--- src/rtl/uart_frame_receiver.sv ---
// -----------------------------------------------------------------------------
// uart_frame_receiver
//
// Purpose:
//   Receives asynchronous serial frames with a frame format that is set at run
//   time: 5..DATA_WIDTH data bits, optional even/odd parity, and 1 or 2 stop
//   bits. Each bit is the 3-sample majority taken around mid-bit. Finished
//   frames go out through a valid/ready output register. A frame that finishes
//   while that register is still full is dropped and reported.
//
// Optional feature (macro UART_RX_BREAK_DETECT_EN):
//   When defined, a frame whose data bits, parity bit (if present) and first
//   stop bit all sample 0 is treated as a line break. It pulses break_detected
//   and is not delivered. The receiver then waits for the line to return high.
//   When undefined, such a frame is delivered as data 0 with frame_error set,
//   and break_detected is tied to 0.
//
// Ports:
//   clk            oversampling system clock
//   reset          asynchronous active-low reset
//   serial_data    asynchronous serial line, idle high
//   prescale       clocks per bit: 8, 16 or 32 (any other value means 16)
//   data_length    data bits per frame, 5..DATA_WIDTH (out of range = DATA_WIDTH)
//   parity_enable  parity bit follows the data bits
//   parity_type    1 = odd parity, 0 = even parity
//   two_stop_bits  two stop bits expected
//   rx_ready       consumer accepts the presented frame this cycle
//   rx_data        received data, LSB-aligned, unused MSBs zero
//   rx_valid       rx_data and error flags are valid; held until accepted
//   parity_error   parity mismatch for the presented frame
//   frame_error    a stop bit sampled 0 for the presented frame
//   overrun_error  1-cycle pulse: a finished frame was dropped (output full)
//   break_detected 1-cycle pulse: line break seen
// -----------------------------------------------------------------------------
module uart_frame_receiver #(
   parameter int DATA_WIDTH  = 8,
   parameter int SYNC_STAGES = 2
) (
   input  logic                  clk,
   input  logic                  reset,
   input  logic                  serial_data,
   input  logic [5:0]            prescale,
   input  logic [3:0]            data_length,
   input  logic                  parity_enable,
   input  logic                  parity_type,
   input  logic                  two_stop_bits,
   input  logic                  rx_ready,
   output logic [DATA_WIDTH-1:0] rx_data,
   output logic                  rx_valid,
   output logic                  parity_error,
   output logic                  frame_error,
   output logic                  overrun_error,
   output logic                  break_detected
);

   localparam logic [3:0] LP_LEN_MAX = 4'(DATA_WIDTH);

   typedef enum logic [2:0] {
      S_IDLE,
      S_START,
      S_DATA,
      S_PARITY,
      S_STOP1,
      S_STOP2
`ifdef UART_RX_BREAK_DETECT_EN
      , S_WAIT_IDLE
`endif
   } t_state;

   t_state                 r_state;
   logic [SYNC_STAGES-1:0] r_sync;
   logic [5:0]             r_p;
   logic [5:0]             r_cnt;
   logic [3:0]             r_len;
   logic [3:0]             r_idx;
   logic                   r_par_en;
   logic                   r_par_type;
   logic                   r_two_stop;
   logic                   r_s0;
   logic                   r_s1;
   logic [DATA_WIDTH-1:0]  r_data;
   logic                   r_par;
   logic                   r_perr;
   logic                   r_ferr;
   logic [DATA_WIDTH-1:0]  r_rx_data;
   logic                   r_rx_valid;
   logic                   r_perr_o;
   logic                   r_ferr_o;
   logic                   r_overrun;
`ifdef UART_RX_BREAK_DETECT_EN
   logic                   r_all_zero;
   logic                   r_break;
`endif

   logic       w_sd;
   logic [5:0] w_p_in;
   logic [3:0] w_len_in;
   logic [5:0] w_half;
   logic       w_dec;
   logic       w_bit_end;
   logic       w_maj;
   logic       w_break;
   logic       w_complete;
   logic       w_load;
   logic       w_ferr_final;

   // Input synchroniser; flops reset to the idle-high line level.
   always_ff @(posedge clk or negedge reset) begin
      if (!reset) r_sync <= '1;
      else        r_sync <= {r_sync[SYNC_STAGES-2:0], serial_data};
   end

   assign w_sd     = r_sync[SYNC_STAGES-1];
   assign w_p_in   = (prescale == 6'd8 || prescale == 6'd16 || prescale == 6'd32) ? prescale : 6'd16;
   assign w_len_in = (data_length >= 4'd5 && data_length <= LP_LEN_MAX) ? data_length : LP_LEN_MAX;

   // Samples at P/2-1 and P/2 are registered; the third sample is the live
   // bit at the decision count P/2+1.
   assign w_half    = {1'b0, r_p[5:1]};
   assign w_dec     = (r_cnt == w_half + 6'd1);
   assign w_bit_end = (r_cnt == r_p - 6'd1);
   assign w_maj     = (r_s0 & r_s1) | (r_s0 & w_sd) | (r_s1 & w_sd);

`ifdef UART_RX_BREAK_DETECT_EN
   assign w_break = (r_state == S_STOP1) && w_dec && !w_maj && r_all_zero;
`else
   assign w_break = 1'b0;
`endif

   // The frame finishes at the decision point of its last stop bit.
   assign w_complete   = w_dec && !w_break &&
                         ((r_state == S_STOP1 && !r_two_stop) || r_state == S_STOP2);
   assign w_ferr_final = r_ferr | ~w_maj;
   assign w_load       = w_complete && (!r_rx_valid || rx_ready);

   always_ff @(posedge clk or negedge reset) begin
      if (!reset) begin
         r_state    <= S_IDLE;
         r_p        <= 6'd16;
         r_cnt      <= '0;
         r_len      <= LP_LEN_MAX;
         r_idx      <= '0;
         r_par_en   <= 1'b0;
         r_par_type <= 1'b0;
         r_two_stop <= 1'b0;
         r_s0       <= 1'b1;
         r_s1       <= 1'b1;
         r_data     <= '0;
         r_par      <= 1'b0;
         r_perr     <= 1'b0;
         r_ferr     <= 1'b0;
         r_rx_data  <= '0;
         r_rx_valid <= 1'b0;
         r_perr_o   <= 1'b0;
         r_ferr_o   <= 1'b0;
         r_overrun  <= 1'b0;
`ifdef UART_RX_BREAK_DETECT_EN
         r_all_zero <= 1'b0;
         r_break    <= 1'b0;
`endif
      end else begin
         r_overrun <= 1'b0;
`ifdef UART_RX_BREAK_DETECT_EN
         r_break   <= 1'b0;
`endif

         // Output register: a new frame may replace one being accepted this cycle.
         if (w_load) begin
            r_rx_data  <= r_data;
            r_perr_o   <= r_perr;
            r_ferr_o   <= w_ferr_final;
            r_rx_valid <= 1'b1;
         end else begin
            if (w_complete)              r_overrun  <= 1'b1;
            if (r_rx_valid && rx_ready)  r_rx_valid <= 1'b0;
         end

         if (r_cnt == w_half - 6'd1) r_s0 <= w_sd;
         if (r_cnt == w_half)        r_s1 <= w_sd;

         if (r_state != S_IDLE) r_cnt <= w_bit_end ? 6'd0 : r_cnt + 6'd1;

         case (r_state)
            S_IDLE: begin
               if (!w_sd) begin
                  r_state    <= S_START;
                  r_cnt      <= '0;
                  r_p        <= w_p_in;
                  r_len      <= w_len_in;
                  r_par_en   <= parity_enable;
                  r_par_type <= parity_type;
                  r_two_stop <= two_stop_bits;
                  r_data     <= '0;
                  r_par      <= 1'b0;
                  r_perr     <= 1'b0;
                  r_ferr     <= 1'b0;
                  r_idx      <= '0;
`ifdef UART_RX_BREAK_DETECT_EN
                  r_all_zero <= 1'b1;
`endif
               end
            end
            S_START: begin
               // A start bit that votes high was a glitch: drop silently.
               if (w_dec && w_maj) r_state <= S_IDLE;
               else if (w_bit_end) r_state <= S_DATA;
            end
            S_DATA: begin
               if (w_dec) begin
                  for (int i = 0; i < DATA_WIDTH; i++)
                     if (r_idx == 4'(i)) r_data[i] <= w_maj;
                  r_par <= r_par ^ w_maj;
`ifdef UART_RX_BREAK_DETECT_EN
                  if (w_maj) r_all_zero <= 1'b0;
`endif
               end
               if (w_bit_end) begin
                  if (r_idx == r_len - 4'd1) r_state <= r_par_en ? S_PARITY : S_STOP1;
                  else                       r_idx   <= r_idx + 4'd1;
               end
            end
            S_PARITY: begin
               if (w_dec) begin
                  r_perr <= ((r_par ^ w_maj) != r_par_type);
`ifdef UART_RX_BREAK_DETECT_EN
                  if (w_maj) r_all_zero <= 1'b0;
`endif
               end
               if (w_bit_end) r_state <= S_STOP1;
            end
            S_STOP1: begin
               if (w_dec) begin
`ifdef UART_RX_BREAK_DETECT_EN
                  if (w_break) begin
                     r_state <= S_WAIT_IDLE;
                     r_break <= 1'b1;
                  end else
`endif
                  if (r_two_stop) r_ferr  <= w_ferr_final;
                  else            r_state <= S_IDLE;
               end else if (w_bit_end && r_two_stop) begin
                  r_state <= S_STOP2;
               end
            end
            S_STOP2: begin
               if (w_dec) r_state <= S_IDLE;
            end
`ifdef UART_RX_BREAK_DETECT_EN
            S_WAIT_IDLE: begin
               // Stay here until a whole bit votes high, so the tail of the
               // break is not taken as a new start bit.
               if (w_dec && w_maj) r_state <= S_IDLE;
            end
`endif
            default: r_state <= S_IDLE;
         endcase
      end
   end

   assign rx_data       = r_rx_data;
   assign rx_valid      = r_rx_valid;
   assign parity_error  = r_perr_o;
   assign frame_error   = r_ferr_o;
   assign overrun_error = r_overrun;
`ifdef UART_RX_BREAK_DETECT_EN
   assign break_detected = r_break;
`else
   assign break_detected = 1'b0;
`endif

endmodule
--- config.mk ---
export PLATFORM = ihp-sg13g2
export DESIGN_NAME = uart_frame_receiver
export DESIGN_NICKNAME = d
export VERILOG_FILES = /design/src/rtl/uart_frame_receiver.sv
export SDC_FILE = /design/constraint.sdc
export NUM_CORES = 1
export LEC_CHECK = 0
export BUFFER_PORTS_ARGS = -buffer_cell sg13g2_buf_2
export CAP_MARGIN = 20
export CELL_PAD_IN_SITES_DETAIL_PLACEMENT = 1
export CELL_PAD_IN_SITES_GLOBAL_PLACEMENT = 2
export CORE_MARGIN = 18
export CORE_UTILIZATION = 42
export CTS_CLUSTER_SIZE = 8
export DETAILED_ROUTE_END_ITERATION = 16
export PLACE_DENSITY = 0.87
export SETUP_SLACK_MARGIN = 0.3
export SLEW_MARGIN = 5
export SYNTH_ARGS = -nofsm -noshare
export SYNTH_HDL_FRONTEND = slang
export SYNTH_SLANG_ARGS = --single-unit
--- constraint.sdc ---
create_clock -name clk -period 2.5 [get_ports clk]
set_input_delay 0 -clock clk [delete_from_list [all_inputs] [get_ports clk]]
set_output_delay 0 -clock clk [all_outputs]
set_load 0.02 [all_outputs]
==> results.sh, run 1 <==
export IMPL_status="finished, final reports clean"
export IMPL_drc=0
export IMPL_path_clk_slew_ns=0.05
export IMPL_metal4_length_um=64
export IMPL_cts_num_sinks=50
export IMPL_place_area_um2=4970
export IMPL_min_delay_path_depth=4
export IMPL_gr_total_overflow=0
export IMPL_crit_type="reg -> reg"
export IMPL_cts_root_buf="buf_4"
export IMPL_r2r_slack_ns=0.80
export IMPL_syn_instance_count=270
export IMPL_drt_metal2_wl_mm=4.17
export IMPL_cp_end_kind="register"
export IMPL_synth_mux_area_share_pct=8.88
export IMPL_cp_data_arrival_time_ns=1.81
export IMPL_worstHoldPathType="in -> reg"
export IMPL_cap_violations=0
export IMPL_worst_setup_path_start_kind="register"
export IMPL_required_ns=2.61
export IMPL_crit_buf_inv=2
export IMPL_layout_common_cells="50 x dfrbpq_1, 40 x o21ai_1, 28 x buf_2"
export IMPL_die_x_um=142
export IMPL_max_vdd_ir_drop_mv=2.23
export IMPL_multi_input_area_um2=2080
export IMPL_timing_rr_end="rx_data[1]"
export IMPL_worst_path_max_delay_cell="dfrbpq_1"
export IMPL_gp_congestion=0.500
export IMPL_power_mw=1.96
export IMPL_min_to="r_p[4]"
export IMPL_slew_viol_final=0
export IMPL_cts_tree="built"
export IMPL_yosys_area_share_simple_pct=19.8
export IMPL_yosys_area_share_xor_xnor_pct=2.78
export IMPL_drive_gt1_share_pct=14.1
export IMPL_h_tree_depth=3
export IMPL_p_leak_nw=333
export IMPL_worst_slew_pin_slew_ns=0.453
export IMPL_synth_fp_nets=287
export IMPL_max_freq_mhz=589
export IMPL_min_from="prescale[0]"
export IMPL_drt_iter0_markers=181
export IMPL_clock_latency_ns=0.23
export IMPL_cpPeakStageDelay_ns=0.23
export IMPL_worst_slack_ns=0.802
export IMPL_port_buffers=28
export IMPL_drt_wl_total_mm=7.89
export IMPL_pwr_density_cell_nw_per_um2=366
export IMPL_grt_pass1_vias=2192
export IMPL_diodes=0
export IMPL_netlist_cell_type_count=36
export IMPL_drtPass1Iterations=4
export IMPL_syn_area_um2=4700
export IMPL_hold_viol_final=0
export IMPL_cp_top_family="simple AND/OR/NAND/NOR gates"
export IMPL_fin_skew_ns=0.00657
export IMPL_crit_top_cell="buf_1"
export IMPL_worstSetupPathDepth=8
export IMPL_dpl_hpwl_mm=6.00
export IMPL_fillers=728
export IMPL_synth_avg_cell_area_um2=17.4
export IMPL_postCtsSetupRepairBufs=0
export IMPL_drv_fanout=0
export IMPL_setup_viol=0
export IMPL_ys_seq_elements=50
export IMPL_layout_commonest_cell="dfrbpq_1"
export IMPL_grt_usage_pct=5.89
export IMPL_rsz0062_at_grt="no"
export IMPL_start_util_pct=43.8
export IMPL_cp_max_fo=8
export IMPL_ys_warn_count=1
export IMPL_num_tap_cells=0
export IMPL_reg2reg_from="r_cnt[4]"
export IMPL_vias=2022
export IMPL_vias_per_cell=6.07
export IMPL_synth_comb_area_leader="simple AND/OR/NAND/NOR gates"
export IMPL_cts_resized=0
export IMPL_wl_metal3_mm=3.66
export IMPL_core_area_um2=10700
export IMPL_fp_row_count=27
export IMPL_yosysSeqAreaShare_pct=52.1
export IMPL_setup_tns_ns=0
export IMPL_clockBufferDepth=2
export IMPL_post_route_min_period_ns=1.70
export IMPL_fin_crit_sh_pct=67.9
export IMPL_area_growth_pct=13.8
export IMPL_grt_pass1_wl_mm=13.4
export IMPL_cts_hold_buf=13
export IMPL_io_pins=30
export IMPL_routedWlPerCell_um=23.7
export IMPL_r2r_cells=8
export IMPL_grt_max_degree=9
export IMPL_antenna_found_initial=0
export IMPL_die_area_um2=20100
export IMPL_fin_area_um2=5350
export IMPL_ant_nets=0
export IMPL_crit_chain="buf_1 -> xnor2_1 -> and4_1 -> and2_2 -> nand3_1 -> nand2b_1 -> buf_1 -> mux2_1"
export IMPL_pre_cts_slack_ns=0.825
export IMPL_synth_compound_area_share_pct=12.9
export IMPL_relSlewSlack_pct=81.9
export IMPL_die_h_um=142
export IMPL_cts_buffers=9
export IMPL_seq_area_um2=2450
export IMPL_num_nets_final=346
==> final cells by class <==
| type | instances | area share (%) |
|---|---|---|
| clock inverters | 6 | 0.611 |
| inverters | 12 | 1.26 |
| flip-flops and latches | 50 | 45.8 |
| multi-input cells | 199 | 39.0 |
| clock buffers | 9 | 2.44 |
| tie cells | 1 | 0.136 |
| repair buffers | 56 | 10.8 |
==> cells in the mapped netlist, drive strengths merged <==
master  number  area (um^2)
and4         2         30.8
inv         12         67.1
nand2b      13          118
dfrbpq      50         2450
xnor2        6         87.1
or3          1         14.5
nand3        8         72.6
nand2       26          200
nor3         8         72.6
mux2        23          417
buf          8         90.7
a21oi       13          118
nor4         3         32.7
nor2b        7         63.5
and2         3         29.0
a221oi       3         43.5
a21o         3         38.1
and3         2         25.4
or2          6         56.2
xor2         3         43.5
or4          1         14.5
a22oi        4         43.4
o21ai       40          363
nor2        20          152
nand3b       2         25.4
nand4        2         21.8
tielo        1         7.26
==> registers in the layout, summed over array words and instances (netlist names), 2 cells and up <==
signal,flops
r_cnt,6
r_data,8
r_idx,4
r_len,4
r_p,3
r_state,3
r_sync,2
rx_data,8
==> where the power goes <==
group	switching, mW	total [mW]	internal [mW]
Combinational	0.195	0.362	0.167
Sequential	0.0692	1.28	1.21
Clock	0.175	0.315	0.140
==> worst min-delay path, cell delays in order <==
cell and delay (ns):
buf_2 0.05, nor4_1 0.04, nand3_1 0.08, o21ai_1 0.07
==> worst max-delay path by stage <==
stage	start	endpoint	slack (ns)
finish	r_cnt[4]	rx_data[1]	0.80
global route	r_cnt[4]	rx_data[1]	0.65
CTS	r_cnt[4]	rx_data[1]	0.80
detailed placement	r_cnt[4]	rx_data[1]	0.83
global placement	r_cnt[4]	rx_data[1]	0.90
floorplan	r_cnt[3]	r_data[3]	1.14
==> per-stage QoR <==
| stage | hold WS (ns) | utilization (%) | cells |
|---|---|---|---|
| after floorplan | 0.0508 | - | 270 |
| after CTS | 0.0321 | 49.8 | 333 |
| after detailed placement | 0.110 | 46.3 | 305 |
| final | 0.0340 | 49.8 | 333 |
| after global placement | 0.110 | 46.3 | 305 |
| after global routing | 0.0317 | 49.8 | 333 |
==> cells by family after synthesis <==
logic type / after synthesis
buf+inv: 20
flops: 50
other cells: 1
xor+xnor: 9
mux: 23
compound gates: 63
simple gates: 104
==> metal layers <==
layer,vias to the layer above,part of all wire (%),global-route usage (%)
Metal3,14,46,9.23
Metal4,0,0.81,0
Metal2,909,53,15.0
Metal1,1099,-,-
Metal5,-,0,0
(Power assumes the default switching activity.)
==> run 2, diff against run 1 <==
- CORE_UTILIZATION: 42 -> 36
- PLACE_DENSITY: 0.87 -> 0.79
- clock period: 2.5 -> 1.4 ns (I/O delays scaled with it)
==> run 2 against run 1 <==
Sequential cell count unchanged. Non-clock buffer count up 59. First-iteration DRC count is 39% lower. Design area is 13% higher. Worst setup slack got worse by 0.79 ns. Cell count up 18%. Sequential power increased by 79%. Highest routed layer unchanged.
==> results.sh, run 2 (synthesis gave the netlist of run 1 again) <==
export IMPL_fin_skew_ns=0.00674
export IMPL_num_tap_cells=0
export IMPL_crit_top_cell="buf_1"
export IMPL_setup_viol=0
export IMPL_start_util_pct=37.7
export IMPL_clockBufferDepth=2
export IMPL_min_from="prescale[2]"
export IMPL_diodes=0
export IMPL_rsz0062_at_grt="yes"
export IMPL_core_area_um2=12500
export IMPL_layout_commonest_cell="buf_1"
export IMPL_power_mw=3.72
export IMPL_cts_buffers=9
export IMPL_grt_pass1_vias=2426
export IMPL_worst_path_max_delay_cell="dfrbpq_2"
export IMPL_r2r_cells=11
export IMPL_cap_violations=0
export IMPL_relSlewSlack_pct=89.6
export IMPL_clock_latency_ns=0.24
export IMPL_required_ns=1.53
export IMPL_worst_setup_path_start_kind="register"
export IMPL_antenna_found_initial=0
export IMPL_drv_fanout=0
export IMPL_fillers=841
export IMPL_min_delay_path_depth=4
export IMPL_post_route_min_period_ns=1.39
export IMPL_fin_crit_sh_pct=99.5
export IMPL_max_freq_mhz=718
export IMPL_cp_data_arrival_time_ns=1.52
export IMPL_worstHoldPathType="in -> reg"
export IMPL_io_pins=30
export IMPL_hold_viol_final=0
export IMPL_port_buffers=28
export IMPL_die_x_um=150
export IMPL_drive_gt1_share_pct=24.2
export IMPL_multi_input_area_um2=2180
export IMPL_cts_root_buf="buf_4"
export IMPL_cts_num_sinks=50
export IMPL_ant_nets=0
export IMPL_gr_total_overflow=0
export IMPL_num_nets_final=405
export IMPL_cp_end_kind="register"
export IMPL_cpPeakStageDelay_ns=0.21
export IMPL_worst_slack_ns=0.00670
export IMPL_vias_per_cell=5.74
export IMPL_seq_area_um2=2460
export IMPL_crit_type="reg -> reg"
export IMPL_layout_common_cells="53 x buf_1, 43 x dfrbpq_1, 42 x buf_2"
export IMPL_drc=0
export IMPL_min_to="r_p[4]"
export IMPL_grt_max_degree=9
export IMPL_pwr_density_cell_nw_per_um2=616
export IMPL_slew_viol_final=0
export IMPL_cp_max_fo=3
export IMPL_h_tree_depth=3
export IMPL_die_h_um=150
export IMPL_die_area_um2=22600
export IMPL_drtPass1Iterations=4
export IMPL_gp_congestion=0.528
export IMPL_cts_tree="built"
export IMPL_grt_usage_pct=5.91
export IMPL_reg2reg_from="r_p[5]"
export IMPL_path_clk_slew_ns=0.05
export IMPL_grt_pass1_wl_mm=15.3
export IMPL_drt_wl_total_mm=9.22
export IMPL_routedWlPerCell_um=23.5
export IMPL_timing_rr_end="r_s0"
export IMPL_fp_row_count=29
export IMPL_max_vdd_ir_drop_mv=8.65
export IMPL_p_leak_nw=401
export IMPL_area_growth_pct=28.5
export IMPL_r2r_slack_ns=0.007
export IMPL_status="finished, final reports clean"
export IMPL_dpl_hpwl_mm=6.40
export IMPL_crit_chain="xnor2_1 -> buf_1 -> buf_1 -> buf_1 -> buf_1 -> buf_1 -> buf_1 -> buf_1 -> a22oi_1 -> nor4_2 -> mux2_1"
export IMPL_pre_cts_slack_ns=0.0237
export IMPL_worst_slew_pin_slew_ns=0.262
export IMPL_vias=2255
export IMPL_drt_iter0_markers=111
run 2: cell count changes in the layout (fill, tap and decap cells not counted), moves of 4 or more:
| cell | previous run | this run |
|---|---|---|
| nor2_1 | 18 | 12 |
| nand2_1 | 23 | 19 |
| buf_1 | 15 | 53 |
| a21oi_2 | 0 | 4 |
| nand2_2 | 3 | 7 |
| buf_8 | 0 | 6 |
| a21oi_1 | 13 | 9 |
| nor2_2 | 2 | 8 |
| buf_2 | 28 | 42 |
| dfrbpq_1 | 50 | 43 |
| dfrbpq_2 | 0 | 7 |
run 2: power breakdown:
part	internal [mW]	switching [mW]	total (mW)
Clock	0.258	0.336	0.594
Sequential	2.17	0.121	2.29
Combinational	0.413	0.424	0.836
Total	2.84	0.881	3.72
run 2: layer usage:
metal | wire [um] | vias up | global-route usage [%]
Metal1 | - | 1224 | -
Metal2 | 5040 | 1022 | 14.5
Metal3 | 4140 | 9 | 9.68
Metal4 | 34 | 0 | 0
Metal5 | 0 | - | 0
run 2: worst max path at each step:
| stage | from | endpoint | slack (ns) | depth (start not counted) |
|---|---|---|---|---|
| detailed placement | r_p[3] | r_data[2] | 0.02 | 7 |
| CTS | r_state[1] | r_data[0] | 0.06 | 7 |
| finish | r_p[5] | r_s0 | 0.007 | 11 |
| floorplan | r_cnt[3] | r_data[0] | 0.08 | 7 |
| global placement | r_p[3] | r_data[1] | 0.06 | 7 |
| global route | r_p[5] | r_s0 | -0.11 | 11 |
run 2: cell type report:
cell class | count | area share [%]
Clock buffer | 10 | 2.28
Clock inverter | 6 | 0.541
Inverter | 12 | 1.17
Multi-Input combinational cell | 199 | 36.1
Sequential cell | 50 | 40.8
Tie cell | 1 | 0.120
Timing Repair Buffer | 115 | 19.0
run 2: worst max-delay path: cells and delay by family (launching register included):
family | cells | cell delay [ns]
XOR/XNOR | 1 | 0.12
flip-flops | 1 | 0.21
AND/OR/NAND/NOR | 1 | 0.17
multiplexers | 1 | 0.18
buffers and inverters | 7 | 0.52
AO/OA/AOI/OAI | 1 | 0.08
run 2: repair_timing:
| action | 4_1_cts | 5_1_grt |
|---|---|---|
| setup buffers | 28 | 9 |
| endpoints found under the setup margin | 45 | 43 |
| endpoints found under the hold margin | 10 | 5 |
| cloned | 0 | 0 |
| hold buffers | 12 | 3 |
| pin swaps | 13 | 17 |
| gates resized for setup | 16 | 22 |
run 2: per-stage QoR:
stage | util, % | instances | setup TNS (ns) | hold slack [ns] | instance area, um^2
2_1_floorplan | - | 270 | 0 | 0.0508 | 4730
3_3_place_gp | 41.2 | 325 | 0 | 0.112 | 5140
3_5_place_dp | 41.2 | 325 | 0 | 0.112 | 5140
4_1_cts | 46.6 | 381 | 0 | 0.00164 | 5810
5_1_grt | 48.4 | 393 | -0.515 | 0.00345 | 6040
6_report | 48.4 | 393 | 0 | 0.0211 | 6040
